==> src/rtl/cache_16_ctrl_if.sv <==
// Step-4 request/control bundle between the pipeline (master) and the
// cache sequencing controller (slave).
interface cache_16_ctrl_if;
  // Handshake: req_valid with req_write/tag/index/offset forms a request that
  // the master holds stable while stall=1; stall is the inverse of ready, and
  // the access completes in the cycle done=1 (stall is 0 in that cycle).
  logic        req_valid;
  logic        req_write;
  logic        tag;
  logic [1:0]  index;
  logic [1:0]  offset;
  logic        hit;

  logic        stall;
  logic        done;
  logic        is_write_mem;
  logic [3:0]  is_load_bus;
  logic        control_tag;
  logic [1:0]  control_index;
  logic [3:0]  control_offset;
  logic [15:0] control_data_mux;
  logic        line_commit;

  modport master (
    output req_valid, req_write, tag, index, offset, hit,
    input  stall, done, is_write_mem, is_load_bus, control_tag,
           control_index, control_offset, control_data_mux, line_commit
  );

  modport slave (
    input  req_valid, req_write, tag, index, offset, hit,
    output stall, done, is_write_mem, is_load_bus, control_tag,
           control_index, control_offset, control_data_mux, line_commit
  );
endinterface

==> src/rtl/cache_16_ctrl.sv <==
// Sequencing controller for the 16-word direct-mapped, write-through,
// read-allocate / write-no-allocate data cache of pipeline step 4.
module cache_16_ctrl #(
  parameter int CACHE_SIZE = 16,
  parameter int LINE_WORDS = 4
) (
  input  logic            clk,
  input  logic            rst,
  cache_16_ctrl_if.slave  bus,
  output logic [1:0]      state_o
);

  localparam int LINES = CACHE_SIZE / LINE_WORDS;

  typedef enum logic [1:0] {
    IDLE    = 2'd0,
    FILL    = 2'd1,
    HIT_CHK = 2'd2,
    STORE   = 2'd3
  } state_t;

  state_t     state_q, state_d;
  logic [1:0] cnt_q, cnt_d;
  logic       tag_q, tag_d;
  logic [1:0] idx_q, idx_d;
  logic [1:0] off_q, off_d;
  logic       hit_q, hit_d;

  always_ff @(posedge clk or negedge rst) begin
    if (!rst) begin
      state_q <= IDLE;
      cnt_q   <= '0;
      tag_q   <= 1'b0;
      idx_q   <= '0;
      off_q   <= '0;
      hit_q   <= 1'b0;
    end else begin
      state_q <= state_d;
      cnt_q   <= cnt_d;
      tag_q   <= tag_d;
      idx_q   <= idx_d;
      off_q   <= off_d;
      hit_q   <= hit_d;
    end
  end

  always_comb begin
    state_d              = state_q;
    cnt_d                = cnt_q;
    tag_d                = tag_q;
    idx_d                = idx_q;
    off_d                = off_q;
    hit_d                = hit_q;
    bus.stall            = 1'b0;
    bus.done             = 1'b0;
    bus.is_write_mem     = 1'b0;
    bus.is_load_bus      = '0;
    bus.control_tag      = 1'b0;
    bus.control_index    = '0;
    bus.control_offset   = '0;
    bus.control_data_mux = '0;
    bus.line_commit      = 1'b0;

    // Outputs are held at zero for the whole time reset is asserted, even
    // though the IDLE read-hit path is otherwise purely combinational.
    if (rst) begin
      unique case (state_q)
        IDLE: begin
          if (bus.req_valid) begin
            if (!bus.req_write && bus.hit) begin
              bus.done = 1'b1;
            end else begin
              bus.stall = 1'b1;
              tag_d     = bus.tag;
              idx_d     = bus.index;
              off_d     = bus.offset;
              hit_d     = bus.hit;
              cnt_d     = '0;
              state_d   = bus.req_write ? STORE : FILL;
            end
          end
        end
        FILL: begin
          bus.stall          = 1'b1;
          bus.is_load_bus    = LINES'(1) << idx_q;
          bus.control_index  = idx_q;
          bus.control_tag    = tag_q;
          bus.control_offset = LINE_WORDS'(1) << cnt_q;
          cnt_d              = cnt_q + 2'd1;
          if (cnt_q == 2'd3) begin
            bus.line_commit = 1'b1;
            state_d         = HIT_CHK;
          end
        end
        HIT_CHK: begin
          // A miss here means the tag/valid write did not land; done stays low.
          bus.done = bus.hit;
          state_d  = IDLE;
        end
        STORE: begin
          bus.is_write_mem = 1'b1;
          bus.done         = 1'b1;
          if (hit_q) begin
            bus.is_load_bus      = LINES'(1) << idx_q;
            bus.control_index    = idx_q;
            bus.control_offset   = LINE_WORDS'(1) << off_q;
            bus.control_data_mux = CACHE_SIZE'(1) << {idx_q, off_q};
          end
          state_d = IDLE;
        end
        default: state_d = IDLE;
      endcase
    end
  end

  assign state_o = state_q;

  hit_chk_a: assert property (@(posedge clk) disable iff (!rst)
    (state_q == HIT_CHK) |-> bus.hit);

endmodule

==> src/flat_wrapper.sv <==
// flat-port wrapper written by rule: the top's interface ports become plain ports
module cache_16_ctrl_flat 
#(
  parameter int CACHE_SIZE = 16,
  parameter int LINE_WORDS = 4
)
  (clk, rst, state_o, bus_req_valid, bus_req_write, bus_tag, bus_index, bus_offset, bus_hit, bus_stall, bus_done, bus_is_write_mem, bus_is_load_bus, bus_control_tag, bus_control_index, bus_control_offset, bus_control_data_mux, bus_line_commit);
  cache_16_ctrl_if bus_i ();
  input  logic clk;
  input  logic rst;
  output logic [1:0] state_o;
  input wire logic [$bits(bus_i.req_valid)-1:0] bus_req_valid;
  input wire logic [$bits(bus_i.req_write)-1:0] bus_req_write;
  input wire logic [$bits(bus_i.tag)-1:0] bus_tag;
  input wire logic [$bits(bus_i.index)-1:0] bus_index;
  input wire logic [$bits(bus_i.offset)-1:0] bus_offset;
  input wire logic [$bits(bus_i.hit)-1:0] bus_hit;
  output wire logic [$bits(bus_i.stall)-1:0] bus_stall;
  output wire logic [$bits(bus_i.done)-1:0] bus_done;
  output wire logic [$bits(bus_i.is_write_mem)-1:0] bus_is_write_mem;
  output wire logic [$bits(bus_i.is_load_bus)-1:0] bus_is_load_bus;
  output wire logic [$bits(bus_i.control_tag)-1:0] bus_control_tag;
  output wire logic [$bits(bus_i.control_index)-1:0] bus_control_index;
  output wire logic [$bits(bus_i.control_offset)-1:0] bus_control_offset;
  output wire logic [$bits(bus_i.control_data_mux)-1:0] bus_control_data_mux;
  output wire logic [$bits(bus_i.line_commit)-1:0] bus_line_commit;
  assign bus_i.req_valid = bus_req_valid;
  assign bus_i.req_write = bus_req_write;
  assign bus_i.tag = bus_tag;
  assign bus_i.index = bus_index;
  assign bus_i.offset = bus_offset;
  assign bus_i.hit = bus_hit;
  assign bus_stall = bus_i.stall;
  assign bus_done = bus_i.done;
  assign bus_is_write_mem = bus_i.is_write_mem;
  assign bus_is_load_bus = bus_i.is_load_bus;
  assign bus_control_tag = bus_i.control_tag;
  assign bus_control_index = bus_i.control_index;
  assign bus_control_offset = bus_i.control_offset;
  assign bus_control_data_mux = bus_i.control_data_mux;
  assign bus_line_commit = bus_i.line_commit;
  cache_16_ctrl #(.CACHE_SIZE(CACHE_SIZE), .LINE_WORDS(LINE_WORDS)) u_core (.clk(clk), .rst(rst), .bus(bus_i), .state_o(state_o));
endmodule
==> config.mk <==
export PLATFORM = ihp-sg13g2
export DESIGN_NAME = cache_16_ctrl_flat
export DESIGN_NICKNAME = d
export VERILOG_FILES = /design/src/rtl/cache_16_ctrl_if.sv /design/src/rtl/cache_16_ctrl.sv /design/src/flat_wrapper.sv
export SDC_FILE = /design/constraint.sdc
export NUM_CORES = 1
export LEC_CHECK = 0
export BUFFER_PORTS_ARGS = -buffer_cell sg13g2_buf_2
export CORE_AREA = 18 18 81 84
export DETAILED_ROUTE_END_ITERATION = 10
export DIE_AREA = 0 0 99 102
export RECOVER_POWER = 50
export SLEW_MARGIN = 20
export SYNTH_ARGS = -nofsm -noshare
export SYNTH_HDL_FRONTEND = slang
export SYNTH_SLANG_ARGS = --single-unit
export TNS_END_PERCENT = 100
==> constraint.sdc <==
create_clock -name clk -period 2.89 [get_ports clk]
set_input_delay 0 -clock clk [delete_from_list [all_inputs] [get_ports clk]]
set_output_delay 0 -clock clk [all_outputs]
set_load 0.02 [all_outputs]
== Word-level counts from Yosys, hierarchy flattened ==
Index checks and enable logic that the tools add are counted.

* Register bits: 10
* Input bits: 10
* Output and inout bits: 33
* Word-level logic and storage cells: 62

* $add $sub $neg: 1
* Equal/unequal tests: 7
* Shift-type cells: 4
* Multiplexer cells: 35
* Bitwise logic cells: 1
* Reduce and logical (&&, ||, !) cells: 8

{| class="wikitable"
|+ Operators by type and width
! operator !! number
|-
| two-way mux 16 bit || 3
|-
| two-way mux 2 bit || 8
|-
| two-way mux 4 bit || 4
|-
| one-hot mux 4 bit (2 select lines) || 2
|-
| << shifter 1 x 4 -> 16 bit (first input constant) || 1
|-
| two-way mux 1 bit || 13
|-
| AND reduction 4 bit || 3
|-
| << shifter 1 x 2 -> 4 bit (first input constant) || 3
|-
| one-hot mux 2 bit (2 select lines) || 2
|-
| equality test 2 bit (second input constant) || 3
|-
| one-hot mux 2 bit (3 select lines) || 1
|-
| != test 2 bit (second input constant) || 2
|-
| one-hot mux 1 bit (3 select lines) || 1
|-
| adder 2 x 1 -> 2 bit (second input constant) || 1
|-
| equality test 2 x 1 -> 1 bit (second input constant) || 1
|-
| logical NOT 2 bit || 1
|-
| != test 2 x 1 -> 1 bit (second input constant) || 1
|-
| one-hot mux 1 bit (2 select lines) || 1
|-
| nonzero test 2 bit || 1
|-
| OR reduction 2 bit || 1
|-
| logical AND 1 bit || 1
|-
| logical NOT 1 bit || 1
|-
| inverter 1 bit || 1
|}

== Longest topological paths before layout ==
Gate-level depths: netlist of run 1.

* Depth after elaboration: 6
* Gate-level depth with buffers: 6
* Depth with buffers taken out: 4

== Least setup slack after synthesis of run 1 ==
No wires, ideal clock.

* Kind: register -> register
* Start point: register u_core.state_q[0] (netlist: u_core.state_o[0])
* End point: register u_core.idx_q[1]
* Setup time: 122 ps
* Arrival time: 865 ps
* Required time: 2768 ps
* Slack: 1903 ps
* Cell stages (with the launch flop): 7
* Path buffers: 2
* Clock period less this slack: 987 ps
* Cells stage by stage: dfrbpq_1 > buf_8 > nor2b_1 > and2_2 > and2_2 > buf_8 > mux2_1

* Word-level cells in the longest chain between the ends: 2

{| class="wikitable"
|+ Ends and longest elaborated chain
! element !! RTL line !! source
|-
| start, declared || cache_16_ctrl.sv:22 || <nowiki>state_t state_q, state_d;</nowiki>
|-
| start signal, assigned || cache_16_ctrl.sv:38 || <nowiki>state_q <= state_d;</nowiki>
|-
| logical NOT 2 bit || cache_16_ctrl.sv:67 || <nowiki>unique case (state_q)</nowiki>
|-
| AND reduction 4 bit (no source line) || n/a ||
|-
| end signal, assigned || cache_16_ctrl.sv:41 || <nowiki>idx_q <= idx_d;</nowiki>
|-
| end, declared || cache_16_ctrl.sv:25 || <nowiki>logic [1:0] idx_q, idx_d;</nowiki>
|}

No other way between the ends.
A chain may end at the register's enable or synchronous reset.

== Worst setup path after layout of run 1 ==
* Start point: register u_core.state_q[0] (netlist: u_core.state_o[0])
* End point: output bus_control_data_mux[11]

* Word-level cells in the longest chain between the ends: 3

{| class="wikitable"
|+ Ends and longest elaborated chain
! element !! RTL line !! source
|-
| equality test 2 bit || cache_16_ctrl.sv:67 ||
|-
| two-way mux 16 bit || cache_16_ctrl.sv:67 ||
|-
| two-way mux 16 bit || cache_16_ctrl.sv:66 || <nowiki>if (rst) begin</nowiki>
|-
| end, declared || flat_wrapper.sv:25 || <nowiki>output wire logic [$bits(bus_i.control_data_mux)-1:0] bus_control_data_mux;</nowiki>
|}

No other way between the ends.

==> results of run 1 <==
-- power by group through the flow --
stage               clock network (W)  registers, W  logic, W
global placement                    0      0.000333  0.000248
CTS                         0.0000482      0.000333  0.000250
global route                0.0000548      0.000343  0.000271
detailed placement                  0      0.000336  0.000250
finish                      0.0000481      0.000332  0.000244
floorplan                           0      0.000326  0.000185
-- state kept, by name (all words and copies together), names as in the netlist --
register,flops
u_core.off_q,2
u_core.state_o,2
u_core.cnt_q,2
u_core.tag_q,1
u_core.idx_q,2
u_core.hit_q,1
-- worst max-delay path, cell delays in order, from the launching register on --
cell	delay, ns
dfrbpq_1	0.25
and3_1	0.19
nand3_1	0.19
or2_1	0.16
nor2_1	0.06
buf_2	0.12
-- layer usage --
layer,global-route usage [%],up-vias,wire (um)
Metal4,0.0940,0,68
Metal3,7.36,12,1520
Metal5,0,-,0
Metal2,13.6,369,1930
Metal1,-,440,-
-- cell families (layout without fill, tap and decap cells) --
kind of cell           Yosys count  count (layout)  share of synthesized area [%]
AO/OA/AOI/OAI                   16              16                           11.9
buffers and inverters            9              55                           7.44
AND/OR/NAND/NOR                 59              59                           38.9
multiplexers                     5               5                           6.53
flip-flops                      10              10                           35.2
-- final timing paths --
check | start | endpoint | slack, ns | cells after the start
max in group asynchronous | rst | u_core.off_q[1] | 2.53 | 2
worst min-delay path | bus_tag | u_core.tag_q | 0.03 | 2
min in group asynchronous | rst | u_core.cnt_q[0] | 0.11 | 1
worst min register to register | u_core.tag_q | u_core.tag_q | 0.33 | 1
worst max register to register | u_core.state_o[0] | u_core.off_q[1] | 1.87 | 4
worst max-delay path | u_core.state_o[0] | bus_control_data_mux[11] | 1.76 | 5
-- cell type report --
class	instances	share of cell area (%)
Sequential cell	10	28.2
Timing Repair Buffer	46	22.7
Multi-Input combinational cell	80	45.7
Clock buffer	3	1.57
Inverter	6	1.88
-- stage by stage --
| stage | utilization (%) | instance area [sq um] |
|---|---|---|
| floorplan | - | 1390 |
| global placement | 43.1 | 1730 |
| CTS | 43.8 | 1760 |
| detailed placement | 43.1 | 1730 |
| finish | 43.3 | 1740 |
| global route | 43.3 | 1740 |
-- cell usage in the layout, fill, tap and decap left out, types with 5 or more instances in the layout --
| cell type | n |
|---|---|
| nor3_1 | 12 |
| nand2b_1 | 7 |
| a21oi_1 | 7 |
| buf_1 | 13 |
| dfrbpq_1 | 10 |
| mux2_1 | 5 |
| inv_1 | 6 |
| nor2_1 | 13 |
| buf_2 | 36 |
==> impl_results.md, run 1 <==
* Status: finished clean
* DRT Pass-1 Iters at 4
* Placed Instances at 142
* Min-delay worst type: primary input to flip-flop
* Synth Instances at 99
* Layout Cells excl Fill at 145
* Die extent in x at 99 um
* Critical path peak fanout at 6
* Ant. Diodes at 0
* Switching share of power at 35.8%
* Synth area leader: dfrbpq_1
* Cts hold-fix bufs at 0
* Clock buffer depth at 2
* Peak supply drop at 3060 uV
* Boundary Pins at 43
* Die Y-Extent at 102 um
* Distinct cells, synth at 23
* Final worst slack at 1.76 ns
* CP Data Required Time at 2.89 ns
* Max-slew violation count at 0
* Max-fanout violation count at 0
* Main synth FF type: dfrbpq_1
* Register area share after synthesis at 35.2%
* Grt total ovfl at 0
* Final hold slack at 0.0262 ns
* Final period utilization at 39.0%
* Root buffer cell: buf_2
* Setup Buffers After CTS at 0
* Syn_area_per_cell at 14.0 sq um
* Setup TNS Final at 0 ns
* Routed wire length at 3530 um
* RSZ-0062 raised after global routing: false
* Worst Max-Slew Pin Slew at 0.278 ns
* GRT Total Usage at 5.11%
* Clk sinks at 10
* Top-area cell type share of the netlist area at 35.2%
* Initial antenna violation count at 0
* Synth Warn # at 1
* Final Setup Violations at 0
* Crit Path Category: flip-flop to primary output
* Maximum number of pins on one net before global-route repair at 9
* First-pass GRT wire length at 5670 um
* Nets@finish at 157
* Skew final at 0.00217 ns
* Area growth from synthesis to layout at 24.9%
* CTS buffer count at 3
* Avg WL per Cell at 24.3 um
* Storage cell area at 490 sq um
* Vias in the first global route at 882
* CP Capture Type: primary output
* Buffers on Ports at 42
* Leak Pwr at 147 nW
* Via/cell ratio at 5.66
* Post-DRT Antenna Nets at 0
* Startpoint Class: flip-flop
* Post-CTS sizing at 0
* Row count at 17
* Share of post-route cells with drive strength above 1 at 25.5%
* Final Hold Fails at 0
* DP HPWL at 3040 um
* Core footprint at 0.00401 sq mm
* Starting DRT DRC Count at 58
* Setup WS pre-CTS at 1.94 ns
* Clock-pin slew on the worst setup and hold paths at 0.06 ns
* Most common cell in the netlist: nor2_1
* Vias at 821
* Sw power at 0.000224 W
* Comb pwr share at 39.1%
* Well-Tap Cells at 0
* RD Place Congestion at 0.533
* Max_cap viols at 0
* Yosys reg bits at 10
* Worst Path Arrival at 1.13 ns
* Die ar. at 0.0101 sq mm
* Relative slew slack at 88.9%
* Internal Power at 0.000401 W
* Mapped Area at 0.00139 sq mm
* Mapped Nets at 109
* Synth top area cells: dfrbpq_1, nor3_1, nor2_1, mux2_1, buf_8
* Reg power frac at 53.2%
* Fillers at 275
* Power Total at 0.000624 W
* Highest Clock Rate at 886 MHz
* Initial core utilization at 34.7%
* H-tree depth at 1
* Clock insertion delay at the later pin of the skew report at 0.16 ns
* CTS tree: built
* Most frequent cells after synthesis: nor2_1, nor3_1, dfrbpq_1, a21oi_1, nand2b_1
* Area of the multi-input gates at 793 sq um
* Clock power frac at 7.7%
* Residual DRC at 0
* Tmin final at 1.13 ns
* P per Cell Area at 360 mW/mm^2
(Power assumes the default switching activity.)
==> inputs of run 2 (changes only) <==
ABC_AREA = 1   (was unset)
PLACE_DENSITY = 0.67   (was unset)
clock period = 0.9 ns   (was 2.89 ns; I/O delays follow)
==> impl_results.md, run 2 <==
* Clock-pin slew on the worst setup and hold paths at 0.06 ns
* Via/cell ratio at 5.30
* Crit path cell chain: and3_2, nand3_1, buf_4, nor3_2, buf_2
* Buffers on Ports at 42
* Initial core utilization at 35.7%
* Top-area cell type share of the netlist area at 34.2%
* Max-fanout violation count at 0
* CTS tree: built
* Final worst slack at -0.0502 ns
* Vias at 1,002
* Residual DRC at 0
* Max_cap viols at 0
* Min-delay worst type: primary input to flip-flop
* Vias in the first global route at 1,063
* Nets@finish at 201
* Synth Warn # at 1
* DP HPWL at 3270 um
* Boundary Pins at 43
* Failing checks: negative setup slack
* Post-DRT Antenna Nets at 0
* Layout Cells excl Fill at 189
* WHS Path Cells at 3
* P per Cell Area at 1120 mW/mm^2
* Delay-heaviest family, CP: simple AND/OR/NAND/NOR gates
* Distinct cells, synth at 19
* Tmin final at 0.950 ns
* Setup TNS Final at -0.434 ns
* First-pass GRT wire length at 6530 um
* Initial antenna violation count at 0
* DRT Pass-1 Iters at 4
* DR WL Metal3 at 1870 um
* R2R depth at 6
* Synth area leader: dfrbpq_1
* CTS buffer count at 3
* Core footprint at 0.00401 sq mm
* Die Y-Extent at 102 um
* Status: finished with violations
* Power Total at 0.00239 W
* Commonest non-fill, non-tap cells in the layout: buf_2, nand2_1, nor2_1, buf_1, inv_1
* CP Data Required Time at 0.90 ns
* CP Capture Type: primary output
* Maximum number of pins on one net before global-route repair at 9
* Worst Max-Slew Pin Slew at 0.233 ns
* Starting DRT DRC Count at 55
* Final Setup Violations at 21
* GRT Total Usage at 5.84%
* H-tree depth at 1
* Crit path largest cell delay at 0.21 ns
* Avg WL per Cell at 21.4 um
* DR WL Metal4 at 120 um
* Final period utilization at 106%
* Clock buffer depth at 2
* Die extent in x at 99 um
* Syn_area_per_cell at 11.3 sq um
* Max-slew violation count at 0
* Most common cell in the netlist: nand2_1
* Most frequent cells after synthesis: nand2_1, nor2_1, inv_1, nor3_1, dfrbpq_1
* RD Place Congestion at 0.568
* Relative slew slack at 90.7%
* Highest Clock Rate at 1050 MHz
* Critical path peak fanout at 7
* Setup WS pre-CTS at 0.0185 ns
* Crit Path Category: flip-flop to primary output
* Share of post-route cells with drive strength above 1 at 43.9%
* Commonest non-fill, non-tap cell in the layout: buf_2
* Root buffer cell: buf_2
* Worst Path Arrival at 0.95 ns
* Skew final at 0.000501 ns
* Worst path slowest cell: dfrbpq_2
* Row count at 17
* Register area share after synthesis at 34.2%
* Ant. Diodes at 0
* WL Metal2 at 2050 um
* Mapped Nets at 137
* Final Hold Fails at 0
* Clk sinks at 10
* Grt total ovfl at 0
* Clock insertion delay at the later pin of the skew report at 0.16 ns
* Placed Instances at 174
* Synth top area cells: dfrbpq_1, nand2_1, nor2_1, nor3_1, inv_1
* Routed wire length at 4050 um
* Mapped Area at 0.00143 sq mm
* Main synth FF type: dfrbpq_1
* Leak Pwr at 130 nW
* Startpoint Class: flip-flop
* Synth Instances at 127
* Well-Tap Cells at 0
* Area growth from synthesis to layout at 48.9%
* RSZ-0062 raised after global routing: true
* Peak supply drop at 33,300 uV
* Critical path depth in cells at 5
* Worst Path Buf+Inv at 2
* Die ar. at 0.0101 sq mm
* Yosys reg bits at 10
[run 2: cell types whose count changed after synthesis, moves of 3 or more]
cell,delta
nand2b_1,-4
nand3_1,+5
nor2b_1,-3
inv_1,+8
or2_1,-3
nor2_1,+12
mux2_1,-5
nand2_1,+29
a21o_1,-3
[run 2: final cells by class]
type,instances,area [sq um]
multi-input cells,98,911
repair buffers,63,611
clock buffers,3,27.2
flip-flops and latches,10,495
inverters,15,87.1
fillers,241,1880
[run 2: cell families after synthesis]
| logic type | Yosys count | synth area share, % |
|---|---|---|
| AO/OA/AOI/OAI | 12 | 7.73 |
| buffers and inverters | 19 | 10.0 |
| flip-flops | 10 | 34.2 |
| AND/OR/NAND/NOR | 86 | 48.0 |
[run 2: worst min-delay path: stages]
cell	delay, ns
buf_2	0.06
inv_1	0.03
o21ai_1	0.05
[run 2: path summary, 6_finish.rpt]
path / from / end / slack [ns]
setup reg to reg: u_core.state_o[0] / u_core.idx_q[1] / 0.09
min in group asynchronous: rst / u_core.idx_q[1] / 0.12
max in group asynchronous: rst / u_core.cnt_q[1] / 0.48
hold reg to reg: u_core.tag_q / u_core.tag_q / 0.31
setup / recovery: u_core.state_o[0] / bus_control_data_mux[12] / -0.05
hold / removal: bus_offset[0] / u_core.off_q[0] / 0.005
[run 2: what timing repair did]
item / 4_1_cts / 5_1_grt
setup endpoints to repair: 27 / 30
resized for setup: 20 / 12
pin swaps: 6 / 2
setup buffers: 9 / 2
hold buffers: 0 / 1
endpoints found under the hold margin: 0 / 1
[run 2: metrics by stage]
stage | util, % | instance area, sq um | hold slack [ns]
floorplan | - | 1430 | 0.0970
global placement | 45.4 | 1820 | 0.178
detailed placement | 45.4 | 1820 | 0.178
CTS | 50.0 | 2010 | 0.00150
global route | 53.2 | 2130 | 0.00504
finish | 53.2 | 2130 | 0.00486
[run 2: metal layers]
metal,share of wire [%],vias up,track usage [%]
Metal1,-,533,-
Metal2,51,454,13.5
Metal3,46,15,9.96
Metal4,3.0,0,0.235
Metal5,0,-,0
[run 2: power by group]
| group | internal (W) | total (W) | switching, W |
|---|---|---|---|
| Combinational | 0.000493 | 0.00124 | 0.000749 |
| Clock | 0.0000666 | 0.000167 | 0.0000998 |
| Sequential | 0.000884 | 0.000983 | 0.0000995 |
| Total | 0.00144 | 0.00239 | 0.000948 |
==> inputs of run 3 (changes only) <==
SETUP_SLACK_MARGIN = 0.5   (was unset)
==> impl_results.md, run 3 (same netlist as run 2, synthesis figures left out) <==
* Status: finished with violations
* Leak Pwr at 116 nW
* DR WL Metal4 at 132 um
* Crit path cell chain: nor2_1, nor2_1, nor2_1, nor2_2, buf_2
* CTS tree: built
* Worst Max-Slew Pin Slew at 0.227 ns
* Final Cell Area at 0.00251 sq mm
* Critical path peak fanout at 5
* Die ar. at 0.0101 sq mm
* Final Setup Violations at 29
* Crit path largest cell delay at 0.22 ns
* Area growth from synthesis to layout at 75.3%
* Final worst slack at -0.0665 ns
* Placement-stage cell area at 0.00201 sq mm
* Starting DRT DRC Count at 79
* Max-fanout violation count at 0
* Avg WL per Cell at 22.3 um
* Switching share of power at 38.8%
* Core footprint at 0.00401 sq mm
* Failing checks: negative setup slack
* Initial antenna violation count at 0
* Clock power frac at 6.2%
* Commonest non-fill, non-tap cells in the layout: buf_2, nand2_1, buf_1, nor2_2, buf_8
* Clk sinks at 10
* Worst Path Arrival at 0.97 ns
* Row count at 17
* Via/cell ratio at 5.31
* Max_cap viols at 0
* Initial core utilization at 35.7%
* Comb pwr share at 58.0%
* Storage cell area at 495 sq um
* DP HPWL at 3320 um
* Maximum number of pins on one net before global-route repair at 9
* Post-DRT Antenna Nets at 0
* DR WL Metal3 at 1970 um
* Final period utilization at 107%
* Worst Path Buf+Inv at 1
* CP Data Required Time at 0.90 ns
* Max-slew violation count at 0
* Highest Clock Rate at 1030 MHz
* Power Total at 0.00283 W
* Setup WS pre-CTS at 0.0283 ns
* Boundary Pins at 43
* Area of the multi-input gates at 998 sq um
* CTS buffer count at 3
* Min-delay worst type: primary input to flip-flop
* Vias at 1,077
* Delay-heaviest family, CP: simple AND/OR/NAND/NOR gates
* Nets@finish at 214
* P per Cell Area at 1130 mW/mm^2
* Startpoint Class: flip-flop
* Reg power frac at 35.8%
* Setup TNS Final at -1.16 ns
* Tmin final at 0.966 ns
* Sw power at 0.00110 W
* Final Hold Fails at 0
* Routed wire length at 4530 um
* GRT Total Usage at 6.14%
* Well-Tap Cells at 0
* Buffers on Ports at 42
* Crit Path Category: flip-flop to primary output
* Ant. Diodes at 0
* CP Capture Type: primary output
* Clock-pin slew on the worst setup and hold paths at 0.06 ns
* CP most frequent cell: nor2_1
* Worst path slowest cell: dfrbpq_2
* Residual DRC at 0
* Cts hold-fix bufs at 0
* Vias in the first global route at 1,085
* Clock buffer depth at 2
* Internal Power at 0.00173 W
* Die extent in x at 99 um
* WL Metal2 at 2430 um
* Relative slew slack at 90.9%
* Top routing layer in use: Metal4
* Die Y-Extent at 102 um
* Commonest non-fill, non-tap cell in the layout: buf_2
* DRT Pass-1 Iters at 4
* Share of post-route cells with drive strength above 1 at 55.2%
* Peak supply drop at 18,400 uV
* Fillers at 217
* Grt total ovfl at 0
* RSZ-0062 raised after global routing: true
* H-tree depth at 1
* Skew final at 0.00165 ns
* Clock insertion delay at the later pin of the skew report at 0.16 ns
* RD Place Congestion at 0.503
* Root buffer cell: buf_2
* First-pass GRT wire length at 6800 um
run 3: final timing paths:
kind,start,to,slack (ns),depth (start not counted)
max,u_core.state_o[0],bus_stall,-0.07,5
min,bus_tag,u_core.tag_q,0.006,3
max reg2reg,u_core.state_o[0],u_core.state_o[1],-0.01,6
min reg2reg,u_core.tag_q,u_core.tag_q,0.30,2
max in group asynchronous,rst,u_core.cnt_q[1],0.48,2
min in group asynchronous,rst,u_core.off_q[0],0.12,1
run 3: worst min-delay path, stage by stage:
cell and delay, ns:
buf_2 0.06, inv_1 0.03, o21ai_1 0.05
run 3: cell type report:
cell class / count / area share (%)
clock buffer: 4 / 1.37
timing repair buffer: 76 / 35.1
multi-input combinational: 98 / 39.8
inverter: 15 / 3.98
sequential: 10 / 19.7
run 3: stage by stage:
step                      cells  utilization (%)  hold slack, ns
after detailed placement    178             50.1           0.179
after global placement      178             50.1           0.174
after CTS                   197             58.3         0.00187
after global routing        203             62.6        -0.00338
after floorplan             127                -          0.0970
final                       203             62.6         0.00648
run 3: what timing repair did:
| action | CTS | global route |
|---|---|---|
| endpoints found under the hold margin | 0 | 1 |
| pin swaps | 9 | 14 |
| setup buffers | 15 | 6 |
| resized for setup | 22 | 19 |
| setup endpoints to repair | 43 | 43 |
| gates cloned | 0 | 0 |
run 3: power by group through the flow:
stage / Clock [W] / Sequential, W / Combinational (W)
6_report: 0.000175 / 0.00101 / 0.00164
3_3_place_gp: 0 / 0.00103 / 0.00105
4_1_cts: 0.000178 / 0.00101 / 0.00135
2_1_floorplan: 0 / 0.00103 / 0.000705
3_5_place_dp: 0 / 0.00103 / 0.00106
5_1_grt: 0.000202 / 0.00103 / 0.00179
run 3: routing by layer:
layer / vias to the layer above / track usage (%)
Metal4: 0 / 0
Metal1: 564 / -
Metal3: 29 / 9.74
Metal5: - / 0
Metal2: 484 / 15.4
